File: src/rtl/rgb2hsv_pkg.sv
// Shared constants, sector encoding and per-stage side data for the RGB->HSV pipeline.
package rgb2hsv_pkg;

  localparam logic [7:0] HUE_SECTOR = 8'd43;
  localparam logic [7:0] HUE_OFS_G  = 8'd85;
  localparam logic [7:0] HUE_OFS_B  = 8'd171;
  localparam int         LATENCY    = 9;

  typedef enum logic [1:0] {
    SEC_R = 2'd0,
    SEC_G = 2'd1,
    SEC_B = 2'd2
  } sector_t;

  typedef struct packed {
    logic       valid;
    sector_t    sector;
    logic       sign;
    logic       max_zero;
    logic       delta_zero;
    logic [7:0] v;
  } side_t;

endpackage

File: src/rtl/rgb2hsv_if.sv
// Sample bus for the colour converter; pin names mirror hsv2rgb so the two chain directly.
interface rgb2hsv_if;
  logic [7:0] r;
  logic [7:0] g;
  logic [7:0] b;
  logic       ready_i;
  logic [7:0] h;
  logic [7:0] s;
  logic [7:0] v;
  logic       valid_o;

  modport master (output r, g, b, ready_i, input h, s, v, valid_o);
  modport slave  (input r, g, b, ready_i, output h, s, v, valid_o);
endinterface

File: src/rtl/rgb2hsv_div_pipe.sv
// 16/8 unsigned restoring divider, one quotient bit per stage MSB first; 8 cycles latency.
// Fully pipelined with valid and side data carried alongside; no backpressure.
module div_pipe #(
  parameter int SIDE_W = 1
) (
  input  logic              clk,
  input  logic              rst,
  input  logic              vld_i,
  input  logic [15:0]       num_i,
  input  logic [7:0]        den_i,
  input  logic [SIDE_W-1:0] side_i,
  output logic              vld_o,
  output logic [7:0]        quo_o,
  output logic [SIDE_W-1:0] side_o
);

  logic [15:0]       rem_q  [0:6];
  logic [15:0]       rem_d  [0:6];
  logic [7:0]        den_q  [0:6];
  logic [7:0]        quo_q  [0:7];
  logic [7:0]        quo_d  [0:7];
  logic              vld_q  [0:7];
  logic [SIDE_W-1:0] side_q [0:7];

  logic [15:0]       src_rem  [0:7];
  logic [7:0]        src_den  [0:7];
  logic [7:0]        src_quo  [0:7];
  logic              src_vld  [0:7];
  logic [SIDE_W-1:0] src_side [0:7];
  logic [15:0]       trial    [0:7];
  logic [7:0]        ge;

  always_comb begin
    src_rem[0]  = num_i;
    src_den[0]  = den_i;
    src_quo[0]  = '0;
    src_vld[0]  = vld_i;
    src_side[0] = side_i;
    for (int k = 1; k < 8; k++) begin
      src_rem[k]  = rem_q[k-1];
      src_den[k]  = den_q[k-1];
      src_quo[k]  = quo_q[k-1];
      src_vld[k]  = vld_q[k-1];
      src_side[k] = side_q[k-1];
    end
    ge = '0;
    for (int k = 0; k < 8; k++) begin
      trial[k] = {8'd0, src_den[k]} << (7 - k);
      ge[k]    = (src_rem[k] >= trial[k]);
      quo_d[k] = src_quo[k] | (8'(ge[k]) << (7 - k));
    end
    // The last stage only needs the quotient bit, so no remainder is kept past stage 6.
    for (int k = 0; k < 7; k++) begin
      rem_d[k] = ge[k] ? (src_rem[k] - trial[k]) : src_rem[k];
    end
  end

  always_ff @(posedge clk or posedge rst) begin
    if (rst) begin
      for (int k = 0; k < 8; k++) begin
        quo_q[k]  <= '0;
        vld_q[k]  <= 1'b0;
        side_q[k] <= '0;
      end
      for (int k = 0; k < 7; k++) begin
        rem_q[k] <= '0;
        den_q[k] <= '0;
      end
    end else begin
      for (int k = 0; k < 8; k++) begin
        quo_q[k]  <= quo_d[k];
        vld_q[k]  <= src_vld[k];
        side_q[k] <= src_side[k];
      end
      for (int k = 0; k < 7; k++) begin
        rem_q[k] <= rem_d[k];
        den_q[k] <= src_den[k];
      end
    end
  end

  assign vld_o  = vld_q[7];
  assign quo_o  = quo_q[7];
  assign side_o = side_q[7];

endmodule

File: src/rtl/rgb2hsv.sv
// 8-bit RGB to HSV converter on a 43-step-sector hue circle; sample accepted at edge N appears at N+9.
// One sample per clock, no backpressure; outputs hold the last result between valid pulses.
module rgb2hsv
  import rgb2hsv_pkg::*;
(
  input logic       clock,
  input logic       reset,
  rgb2hsv_if.slave  bus
);

  logic [7:0] r_q, g_q, b_q;
  logic       vld0_q;

  always_ff @(posedge clock or posedge reset) begin
    if (reset) begin
      r_q    <= '0;
      g_q    <= '0;
      b_q    <= '0;
      vld0_q <= 1'b0;
    end else begin
      r_q    <= bus.r;
      g_q    <= bus.g;
      b_q    <= bus.b;
      vld0_q <= bus.ready_i;
    end
  end

  logic [7:0]        mx, mn, dl, hd_abs;
  logic signed [8:0] hd;
  side_t             s0;
  logic [15:0]       sat_num, hue_num;
  logic [7:0]        sat_den, hue_den;

  always_comb begin
    mx = r_q;
    if (g_q > mx) mx = g_q;
    if (b_q > mx) mx = b_q;
    mn = r_q;
    if (g_q < mn) mn = g_q;
    if (b_q < mn) mn = b_q;
    dl = mx - mn;

    s0 = '0;
    // Ties resolve r before g before b.
    if (mx == r_q) begin
      s0.sector = SEC_R;
      hd        = $signed({1'b0, g_q}) - $signed({1'b0, b_q});
    end else if (mx == g_q) begin
      s0.sector = SEC_G;
      hd        = $signed({1'b0, b_q}) - $signed({1'b0, r_q});
    end else begin
      s0.sector = SEC_B;
      hd        = $signed({1'b0, r_q}) - $signed({1'b0, g_q});
    end
    hd_abs = hd[8] ? 8'(-hd) : hd[7:0];

    s0.valid      = vld0_q;
    s0.sign       = hd[8];
    s0.max_zero   = (mx == 8'd0);
    s0.delta_zero = (dl == 8'd0);
    s0.v          = mx;

    sat_num = 16'(dl) * 16'd255;
    sat_den = s0.max_zero ? 8'd1 : mx;
    hue_num = 16'(hd_abs) * 16'(HUE_SECTOR);
    hue_den = s0.delta_zero ? 8'd1 : dl;
  end

  logic       sat_vld, hue_vld;
  logic [7:0] sat_quo, hue_quo;
  logic [8:0] sat_side;
  logic [3:0] hue_side;

  div_pipe #(.SIDE_W(9)) u_sat_div (
    .clk    (clock),
    .rst    (reset),
    .vld_i  (s0.valid),
    .num_i  (sat_num),
    .den_i  (sat_den),
    .side_i ({s0.max_zero, s0.v}),
    .vld_o  (sat_vld),
    .quo_o  (sat_quo),
    .side_o (sat_side)
  );

  div_pipe #(.SIDE_W(4)) u_hue_div (
    .clk    (clock),
    .rst    (reset),
    .vld_i  (s0.valid),
    .num_i  (hue_num),
    .den_i  (hue_den),
    .side_i ({s0.sector, s0.sign, s0.delta_zero}),
    .vld_o  (hue_vld),
    .quo_o  (hue_quo),
    .side_o (hue_side)
  );

  side_t      s9;
  logic [7:0] ofs, h_d, s_d;
  logic [7:0] h_q, s_q, v_q;
  logic       valid_q;

  always_comb begin
    s9            = '0;
    s9.valid      = sat_vld & hue_vld;
    s9.max_zero   = sat_side[8];
    s9.v          = sat_side[7:0];
    s9.sector     = sector_t'(hue_side[3:2]);
    s9.sign       = hue_side[1];
    s9.delta_zero = hue_side[0];

    case (s9.sector)
      SEC_R:   ofs = 8'd0;
      SEC_G:   ofs = HUE_OFS_G;
      default: ofs = HUE_OFS_B;
    endcase
    // 8-bit arithmetic gives the mod-256 wrap for negative hue offsets.
    h_d = s9.delta_zero ? 8'd0 : (s9.sign ? (ofs - hue_quo) : (ofs + hue_quo));
    s_d = s9.max_zero ? 8'd0 : sat_quo;
  end

  always_ff @(posedge clock or posedge reset) begin
    if (reset) begin
      h_q     <= '0;
      s_q     <= '0;
      v_q     <= '0;
      valid_q <= 1'b0;
    end else begin
      valid_q <= s9.valid;
      if (s9.valid) begin
        h_q <= h_d;
        s_q <= s_d;
        v_q <= s9.v;
      end
    end
  end

  assign bus.h       = h_q;
  assign bus.s       = s_q;
  assign bus.v       = v_q;
  assign bus.valid_o = valid_q;

endmodule

File: src/flat_wrapper.sv
// flat-port wrapper written by rule: the top's interface ports become plain ports
module rgb2hsv_flat import rgb2hsv_pkg::*;
  (clock, reset, bus_r, bus_g, bus_b, bus_ready_i, bus_h, bus_s, bus_v, bus_valid_o);
  rgb2hsv_if bus_i ();
  input logic clock;
  input logic reset;
  input wire logic [$bits(bus_i.r)-1:0] bus_r;
  input wire logic [$bits(bus_i.g)-1:0] bus_g;
  input wire logic [$bits(bus_i.b)-1:0] bus_b;
  input wire logic [$bits(bus_i.ready_i)-1:0] bus_ready_i;
  output wire logic [$bits(bus_i.h)-1:0] bus_h;
  output wire logic [$bits(bus_i.s)-1:0] bus_s;
  output wire logic [$bits(bus_i.v)-1:0] bus_v;
  output wire logic [$bits(bus_i.valid_o)-1:0] bus_valid_o;
  assign bus_i.r = bus_r;
  assign bus_i.g = bus_g;
  assign bus_i.b = bus_b;
  assign bus_i.ready_i = bus_ready_i;
  assign bus_h = bus_i.h;
  assign bus_s = bus_i.s;
  assign bus_v = bus_i.v;
  assign bus_valid_o = bus_i.valid_o;
  rgb2hsv u_core (.clock(clock), .reset(reset), .bus(bus_i));
endmodule
File: config.mk
export PLATFORM = asap7
export DESIGN_NAME = rgb2hsv_flat
export DESIGN_NICKNAME = d
export VERILOG_FILES = /design/src/rtl/rgb2hsv_pkg.sv /design/src/rtl/rgb2hsv_if.sv /design/src/rtl/rgb2hsv_div_pipe.sv /design/src/rtl/rgb2hsv.sv /design/src/flat_wrapper.sv
export SDC_FILE = /design/constraint.sdc
export NUM_CORES = 1
export LEC_CHECK = 0
export ABC_CLOCK_PERIOD_IN_PS = 2740
export BUFFER_PORTS_ARGS = -buffer_cell BUFx2_ASAP7_75t_R
export CORE_UTILIZATION = 43
export CORNER = TC
export DETAILED_ROUTE_END_ITERATION = 10
export GPL_ROUTABILITY_DRIVEN = 0
export SLEW_MARGIN = 25
export SYNTH_ARGS = -nofsm -noshare
export SYNTH_HDL_FRONTEND = slang
export SYNTH_SLANG_ARGS = --single-unit
File: constraint.sdc
# times in ps, capacitances in fF
create_clock -name clock -period 2740 [get_ports clock]
set_clock_uncertainty 5 [all_clocks]
set_input_delay 411 -clock clock [delete_from_list [all_inputs] [get_ports clock]]
set_output_delay 411 -clock clock [all_outputs]
set_load 0.5 [all_outputs]
---- Word-level counts from Yosys, hierarchy flattened ----
Index checks and enable logic that the tools add are counted.
storage, ports and cells
  register bits ........................... 612
  input bits .............................. 27
  output and inout bits ................... 25
  logic and storage cells ................. 168
operators by class
  add/sub/neg operators ................... 21
  $mul .................................... 2
  magnitude comparators ................... 20
  eq/ne operators ......................... 3
  mux-type cells .......................... 29
  bitwise gates (word level) .............. 14
  reduce and logical (&&, ||, !) cells .... 3
operator list
  operator              number
  $mux 16               14
  $mux 8                10
  $ge 16x10->1          2
  $ge 16x11->1          2
  $ge 16x12->1          2
  $ge 16x13->1          2
  $ge 16x14->1          2
  $ge 16x8->1           2
  $ge 16x9->1           2
  $sub 16x10->16        2
  $sub 16x11->16        2
  $sub 16x12->16        2
  $sub 16x13->16        2
  $sub 16x14->16        2
  $sub 16x9->16         2
  $sub 8x8->9           3
  $mux 9                2
  $eq 8x8->1            2
  $ge 16x15->1          1
  $gt 8x8->1            2
  $logic_not 8->1       2
  $lt 8x8->1            2
  $mul 8x8->16 const B  1
  $or 8x1->8            2
  17 further kinds      25

---- Logic depth before layout (Yosys ltp) ----
Gate-level depths: netlist (run 1).
  word-level depth ........................ 12
  mapped depth ............................ 47
  mapped depth without buffers ............ 42

---- Hierarchy ----
Synthesis (run 1) repeated with hierarchy kept, for this count alone.
unflattened totals
  cell total of the unflattened synthesis .. 3,205
  area, all modules ....................... 481.169 µm²
by module, submodules not included
  module                        instances  cells each  area an instance (µm²)  seq. area each (µm²)
  div_pipe at u_core.u_sat_div  1          1,081       181.288                 107.659
  div_pipe at u_core.u_hue_div  1          996         164.769                 92.496
  rgb2hsv                       1          1,128       135.113                 18.954

---- Worst setup path after synthesis (run 1) ----
Ideal clock, no wire load.
  path type ............................... register to register
  start ................................... register u_core.g_q[0]
  end ..................................... register u_core.u_sat_div.rem_q[108] (netlist name)
  library setup time ...................... 18.8 ps
  data arrival time ....................... 1,501.7 ps
  required time ........................... 2,716.2 ps
  path slack .............................. 1,214.4 ps
  cell stages (with the launch flop) ...... 44
  path buffers ............................ 4
  period minus slack after synthesis ...... 1,525.6 ps
  cell sequence ........................... DFFASRHQNx1 > INVx1 > AND2x2 > FAx1 > MAJx2 > OA211x2 > BUFx6f > OA211x2 > OR4x1 > OR4x1 > NAND2x2 > AND3x2 > BUFx6f > OA21x2 > INVx1 > AO21x1 > INVx1 > FAx1 > (+8 left out) > FAx1 > INVx1 > FAx1 > OA211x2 > AO21x1 > AO221x1 > OAI21x1 > XNOR2x2 > FAx1 > MAJx2 > AND2x2 > AO31x2 > MAJx2 > MAJx2 > OAI21x1 > BUFx2 > AND2x2 > XNOR2x2
RTL lines
  what                             line                    RTL
  from (decl)                      rgb2hsv.sv:11           logic [7:0] r_q, g_q, b_q;
  from (signal assigned)           rgb2hsv.sv:22           g_q <= bus.g;
  to (signal, indexed assignment)  rgb2hsv_div_pipe.sv:76  rem_q[k] <= rem_d[k];
  to (decl)                        rgb2hsv_div_pipe.sv:17  logic [15:0] rem_q [0:6];

==> qor.csv, run 1 <==
metric;value;unit
worst min path class;flip-flop to flip-flop;
CTS resizes;0;
Worst EP arrival;1923;ps
Crit path top cell by count;INVx1;
GR Util All Layers;7.09;%
register bit total from synthesis;514;
Post-CTS Setup Inserts;0;
M2 WL;2050;um
RSZ-0062 raised after global routing;no;
top cells by area, synth;DFFASRHQNx1, XNOR2x2, MAJx2, INVx1, FAx1;
Hold-fix buffers, CTS;0;
Synth Flop Type;DFFASRHQNx1;
Slew Limit Fails;0;
setup TNS;0;ps
outcome;completed;
maxcap violations;0;
Clock Path Buffers;3;
DR top layer;M7;
CP Launch Type;flip-flop;
Die Wd;32.9;um
commonest non-fill, non-tap cells in the layout;DFFASRHQNx1, TIEHIx1, INVx1;
slowest CP cell;FAx1;
total clock sinks;514;
dpl hpwl;4970;um
die height;32.9;um
initial DRC count;488;
Area Growth Syn to Fin;10.4;%
I/O pin count;52;
CP Data Required Time;2822;ps
Setup crit start;u_core.g_q[0];
FF-to-FF Start;u_core.g_q[0];
CTS tree;done;
Syn Area/Cell;0.157;um^2
Clock transition at path regs;17;ps
final setup fails;0;
Crit Path Class;flip-flop to flip-flop;
worst skew pair latency;109;ps
crit-path max FO;29;
period utilization;67.2;%
# port buffers;51;
Synth async-reset ratio;100;%
M4 routed WL;374;um
Seq/Total Area, Yosys;47.4;%
Max stage delay on crit path;117;ps
Unique masters post-synth;52;
post-layout min period;1841;ps
initial core utilization;43.3;%
post-route ant nets;0;
Via-to-Cell Ratio;6.56;
Rel. slew slack;34.4;%
Avg WL per Cell;1.83;um
cell count after synthesis;2618;
f_max;543;MHz
Slew @ Worst Pin;210;ps
DRC;0;
number of warnings issued by yosys;1;
Num CTS Buffers;29;
Nets;3248;
vias in the first global route;21700;
Pre-Repair DR Iteration Count;4;
Min-Delay Startpoint;u_core.u_hue_div.rem_q[49];
DR WL M3;3670;um
top cell type's share of synthesized area;47.4;%
share of cells above drive strength 1;28.3;%
core area;949;um^2
largest net degree at the start of global routing;169;
area of the die;0.00108;mm^2
GRT overflow;0;
fin area;453;um^2
clk root buf;BUFx8;
Post-Syn Area;411;um^2
first-pass GRT wire length;10400;um
via count;22600;
H-tree depth;1;
post-synth top area cell;DFFASRHQNx1;
ant diodes;0;
Post-Route WL;6300;um
Row Count;114;
Crit. End Element;flip-flop;
Final Hold Fails;0;
DP Area;439;um^2
## Yosys cell counts (all sizes together) (14+ instances only)
master,n
NAND2,89
AO31,15
INV,517
OA211,30
OA21,72
AO21,120
AO22,20
AO32,14
OR2,21
AOI211,17
BUF,79
DFFASRHQN,514
XOR2,36
AOI21,24
AND5,18
XNOR2,228
AND2,161
AND4,22
AND3,65
NOR2,90
OR3,58
MAJ,172
AO221,14
OAI21,30
FA,78
OA31,15
OR5,21
OR4,21
## cell type report
class                           instances  area [um^2]
Clock buffer                           39         10.6
Tap cell                              286         8.34
Inverter                              517         22.9
Clock inverter                         15         2.35
Multi-Input combinational cell       1506          186
Fill cell                            4636          496
Sequential cell                       514          195
Tie cell                              515         22.5
Timing Repair Buffer                   60         5.90
## metrics by stage
step / setup WS [ps] / util (%) / hold slack [ps] / instances
4_1_cts: 888 / 47.6 / 33.3 / 3447
3_3_place_gp: 933 / 46.2 / 41.7 / 3393
3_5_place_dp: 897 / 46.2 / 41.9 / 3393
5_1_grt: 846 / 47.8 / 32.7 / 3452
2_1_floorplan: 888 / - / 41.6 / 3131
6_report: 899 / 47.8 / 33.0 / 3452
## final timing paths
kind | end | slack, ps | depth (start not counted)
hold / removal | u_core.u_hue_div.rem_q[33] | 33 | 1
setup reg to reg | u_core.u_sat_div.rem_q[108] | 899 | 39
min in group asynchronous | u_core.u_sat_div.src_vld[4] | 301 | 2
hold reg to reg | u_core.u_hue_div.rem_q[33] | 33 | 1
max in group asynchronous | u_core.u_sat_div.den_q[53] | 2154 | 5
setup / recovery | u_core.u_sat_div.rem_q[108] | 899 | 39
## sequential cells by signal, indices dropped and copies added (netlist names), 9 cells and up
| name | count |
|---|---|
| u_core.u_hue_div.side_q | 28 |
| u_core.u_sat_div.quo_q | 28 |
| u_core.u_sat_div.rem_q | 105 |
| u_core.u_hue_div.quo_q | 28 |
| u_core.u_sat_div.den_q | 49 |
| u_core.u_sat_div.side_o | 9 |
| u_core.u_hue_div.den_q | 56 |
| u_core.u_hue_div.rem_q | 112 |
| u_core.u_sat_div.side_q | 21 |
## worst max-delay path: cells and delay by family (launching register included)
family                     cells  cell delay [ps]
and+or+nand+nor                9              454
xor gates and xnor gates       4              146
buffers and inverters          6              198
adders and majority gates      9              452
AOI/OAI and AO/OA             11              471
DFF                            1               82
## metal layers
metal / vias to the layer above / global-route usage (%)
M5: 2 / 1.60
M1: 8773 / -
M3: 802 / 17.3
M7: - / 0
M4: 122 / 1.30
M6: 2 / 0
M2: 12900 / 13.9
## logic make-up (layout without fill, tap and decap cells)
kind of cell               after synthesis  count (layout)  synth area share, %
AOI/OAI and AO/OA                      406             406                 12.2
xor gates and xnor gates               264             264                 10.3
adders and majority gates              250             250                 9.37
buffers and inverters                  596             631                 7.26
DFF                                    514             514                 47.4
other                                    2             515               0.0213
and+or+nand+nor                        586             586                 13.4
Power of run 1 is not shown: default switching activity piles up to over one toggle a cycle in this logic, so the estimate is an artifact.
==> run 2, diff against run 1 <==
ABC_CLOCK_PERIOD_IN_PS = 1560   (was 2740)
clock period = 1560 ps   (was 2740 ps; I/O delays follow)
==> run 2 against run 1 <==
Cell count increased by 1.4%. Cell area increased by 0.87%. First-iteration DRC count increased by 35%. Clock-buffer cell count increased by 1. Die area unchanged. Sequential share of layout area decreased by 0.37 points. Register-to-register slack got worse by 850 ps. Hold slack got worse by 0.26 ps. Non-clock buffer count increased by 47. Fmax increased by 22%. Highest routed layer is now M5.
==> qor.csv, run 2 (synthesis results as in run 1) <==
metric;value;unit
Crit path top cell by count;INVx1;
DRC;0;
Fill cells;4607;
Final Hold Fails;0;
outcome;completed;
ant diodes;0;
Max stage delay on crit path;66;ps
max reg flops;112;
Area Growth Syn to Fin;11.4;%
Post-Layout Cell Count;3499;
initial DRC count;657;
area of the die;0.00108;mm^2
period utilization;97.0;%
maxcap violations;0;
Clock Path Buffers;3;
Die Wd;32.9;um
share of cells above drive strength 1;29.3;%
CP Data Required Time;1655;ps
largest net degree at the start of global routing;140;
f_max;661;MHz
post-route ant nets;0;
Pre-Repair DR Iteration Count;4;
H-tree depth;1;
total clock sinks;514;
Num CTS Buffers;29;
slowest CP cell;FAx1;
# port buffers;51;
Nets;3295;
Crit Path Class;flip-flop to flip-flop;
Clock transition at path regs;18;ps
CTS resizes;0;
Avg WL per Cell;1.83;um
die height;32.9;um
commonest non-fill, non-tap cells in the layout;DFFASRHQNx1, TIEHIx1, INVx1;
vias in the first global route;22000;
first-pass GRT wire length;10500;um
worst min path class;flip-flop to flip-flop;
Slew Limit Fails;0;
dpl cells;3431;
post-layout min period;1513;ps
CTS tree;done;
Slew @ Worst Pin;230;ps
GRT overflow;0;
clk root buf;BUFx8;
Rel. slew slack;28.1;%
initial core utilization;43.3;%
worst skew pair latency;109;ps
most flop-heavy register;u_core.u_hue_div.rem_q;
Row Count;114;
Crit. End Element;flip-flop;
final setup fails;0;
Regs by FF count;u_core.u_hue_div.rem_q: 112 flops, u_core.u_sat_div.rem_q: 105 flops, u_core.u_hue_div.den_q: 56 flops;
Via-to-Cell Ratio;6.55;
core area;949;um^2
CP bufs+invs;11;
Worst path top cell family by delay;adder cells;
crit-path max FO;26;
GR Util All Layers;7.17;%
via count;22900;
I/O pin count;52;
sequential cell area;195;um^2
area of the multi-input gates;186;um^2
Post-Route WL;6400;um
dpl hpwl;5020;um
Worst EP arrival;1607;ps
CP Launch Type;flip-flop;
-- run 2: cell types whose count changed in the layout (fill, tap and decap cells not counted), sizes merged --
cell / previous run / this run
BUF: 99 / 147
INV: 529 / 527
CKINVDC: 3 / 4
-- run 2: worst paths after layout --
check / startpoint / endpoint / slack [ps] / depth (start not counted)
worst max-delay path: u_core.g_q[1] / u_core.u_sat_div.rem_q[103] / 47 / 42
worst min-delay path: u_core.vld0_q / u_core.u_sat_div.src_vld[6] / 33 / 1
worst max register to register: u_core.g_q[1] / u_core.u_sat_div.rem_q[103] / 47 / 42
worst min register to register: u_core.vld0_q / u_core.u_sat_div.src_vld[6] / 33 / 1
max in group asynchronous: reset / u_core.u_sat_div.side_q[70] / 1099 / 4
min in group asynchronous: reset / u_core.u_sat_div.src_vld[6] / 140 / 2
-- run 2: routing by layer --
layer	vias up	track usage [%]	wire length, um	part of all wire, %
M7	-	0	0	0
M6	0	0	0	0
M1	8866	-	-	-
M4	148	1.21	376	5.9
M3	845	17.7	3770	59
M5	0	1.58	214	3.3
M2	13000	13.9	2040	32
-- run 2: final cells by class --
class / count / area share (%)
tie cells: 515 / 4.92
flip-flops and latches: 514 / 42.6
inverters: 517 / 5.01
multi-input cells: 1506 / 40.7
repair buffers: 107 / 2.08
clock buffers: 40 / 2.36
clock inverters: 14 / 0.545
well taps: 286 / 1.82
-- run 2: worst reg2reg max path, delay by kind of cell (launching register included) --
family | cells | stage delay (ps)
compound gates | 7 | 261
xor+xnor | 4 | 150
fa+ha+maj | 13 | 464
buf+inv | 11 | 261
flops | 1 | 61
simple gates | 7 | 306
-- run 2: metrics by stage --
stage | setup WS (ps) | cell area, um^2 | hold WS [ps] | util [%] | TNS (ps)
2_1_floorplan | 34.4 | 433 | 41.6 | - | 0
3_3_place_gp | 20.8 | 442 | 41.6 | 46.6 | 0
3_5_place_dp | -7.17 | 442 | 41.9 | 46.6 | -26.2
4_1_cts | 5.99 | 456 | 30.0 | 48.0 | 0
5_1_grt | -3.23 | 457 | 31.8 | 48.2 | -7.94
6_report | 47.4 | 457 | 32.7 | 48.2 | 0
-- run 2: timing repair --
action                     CTS  global route
hold buffers                 0             0
setup buffers                4             7
pin swaps                    2             1
setup endpoints to repair    4            15
Power of run 2 is left out for the same reason.
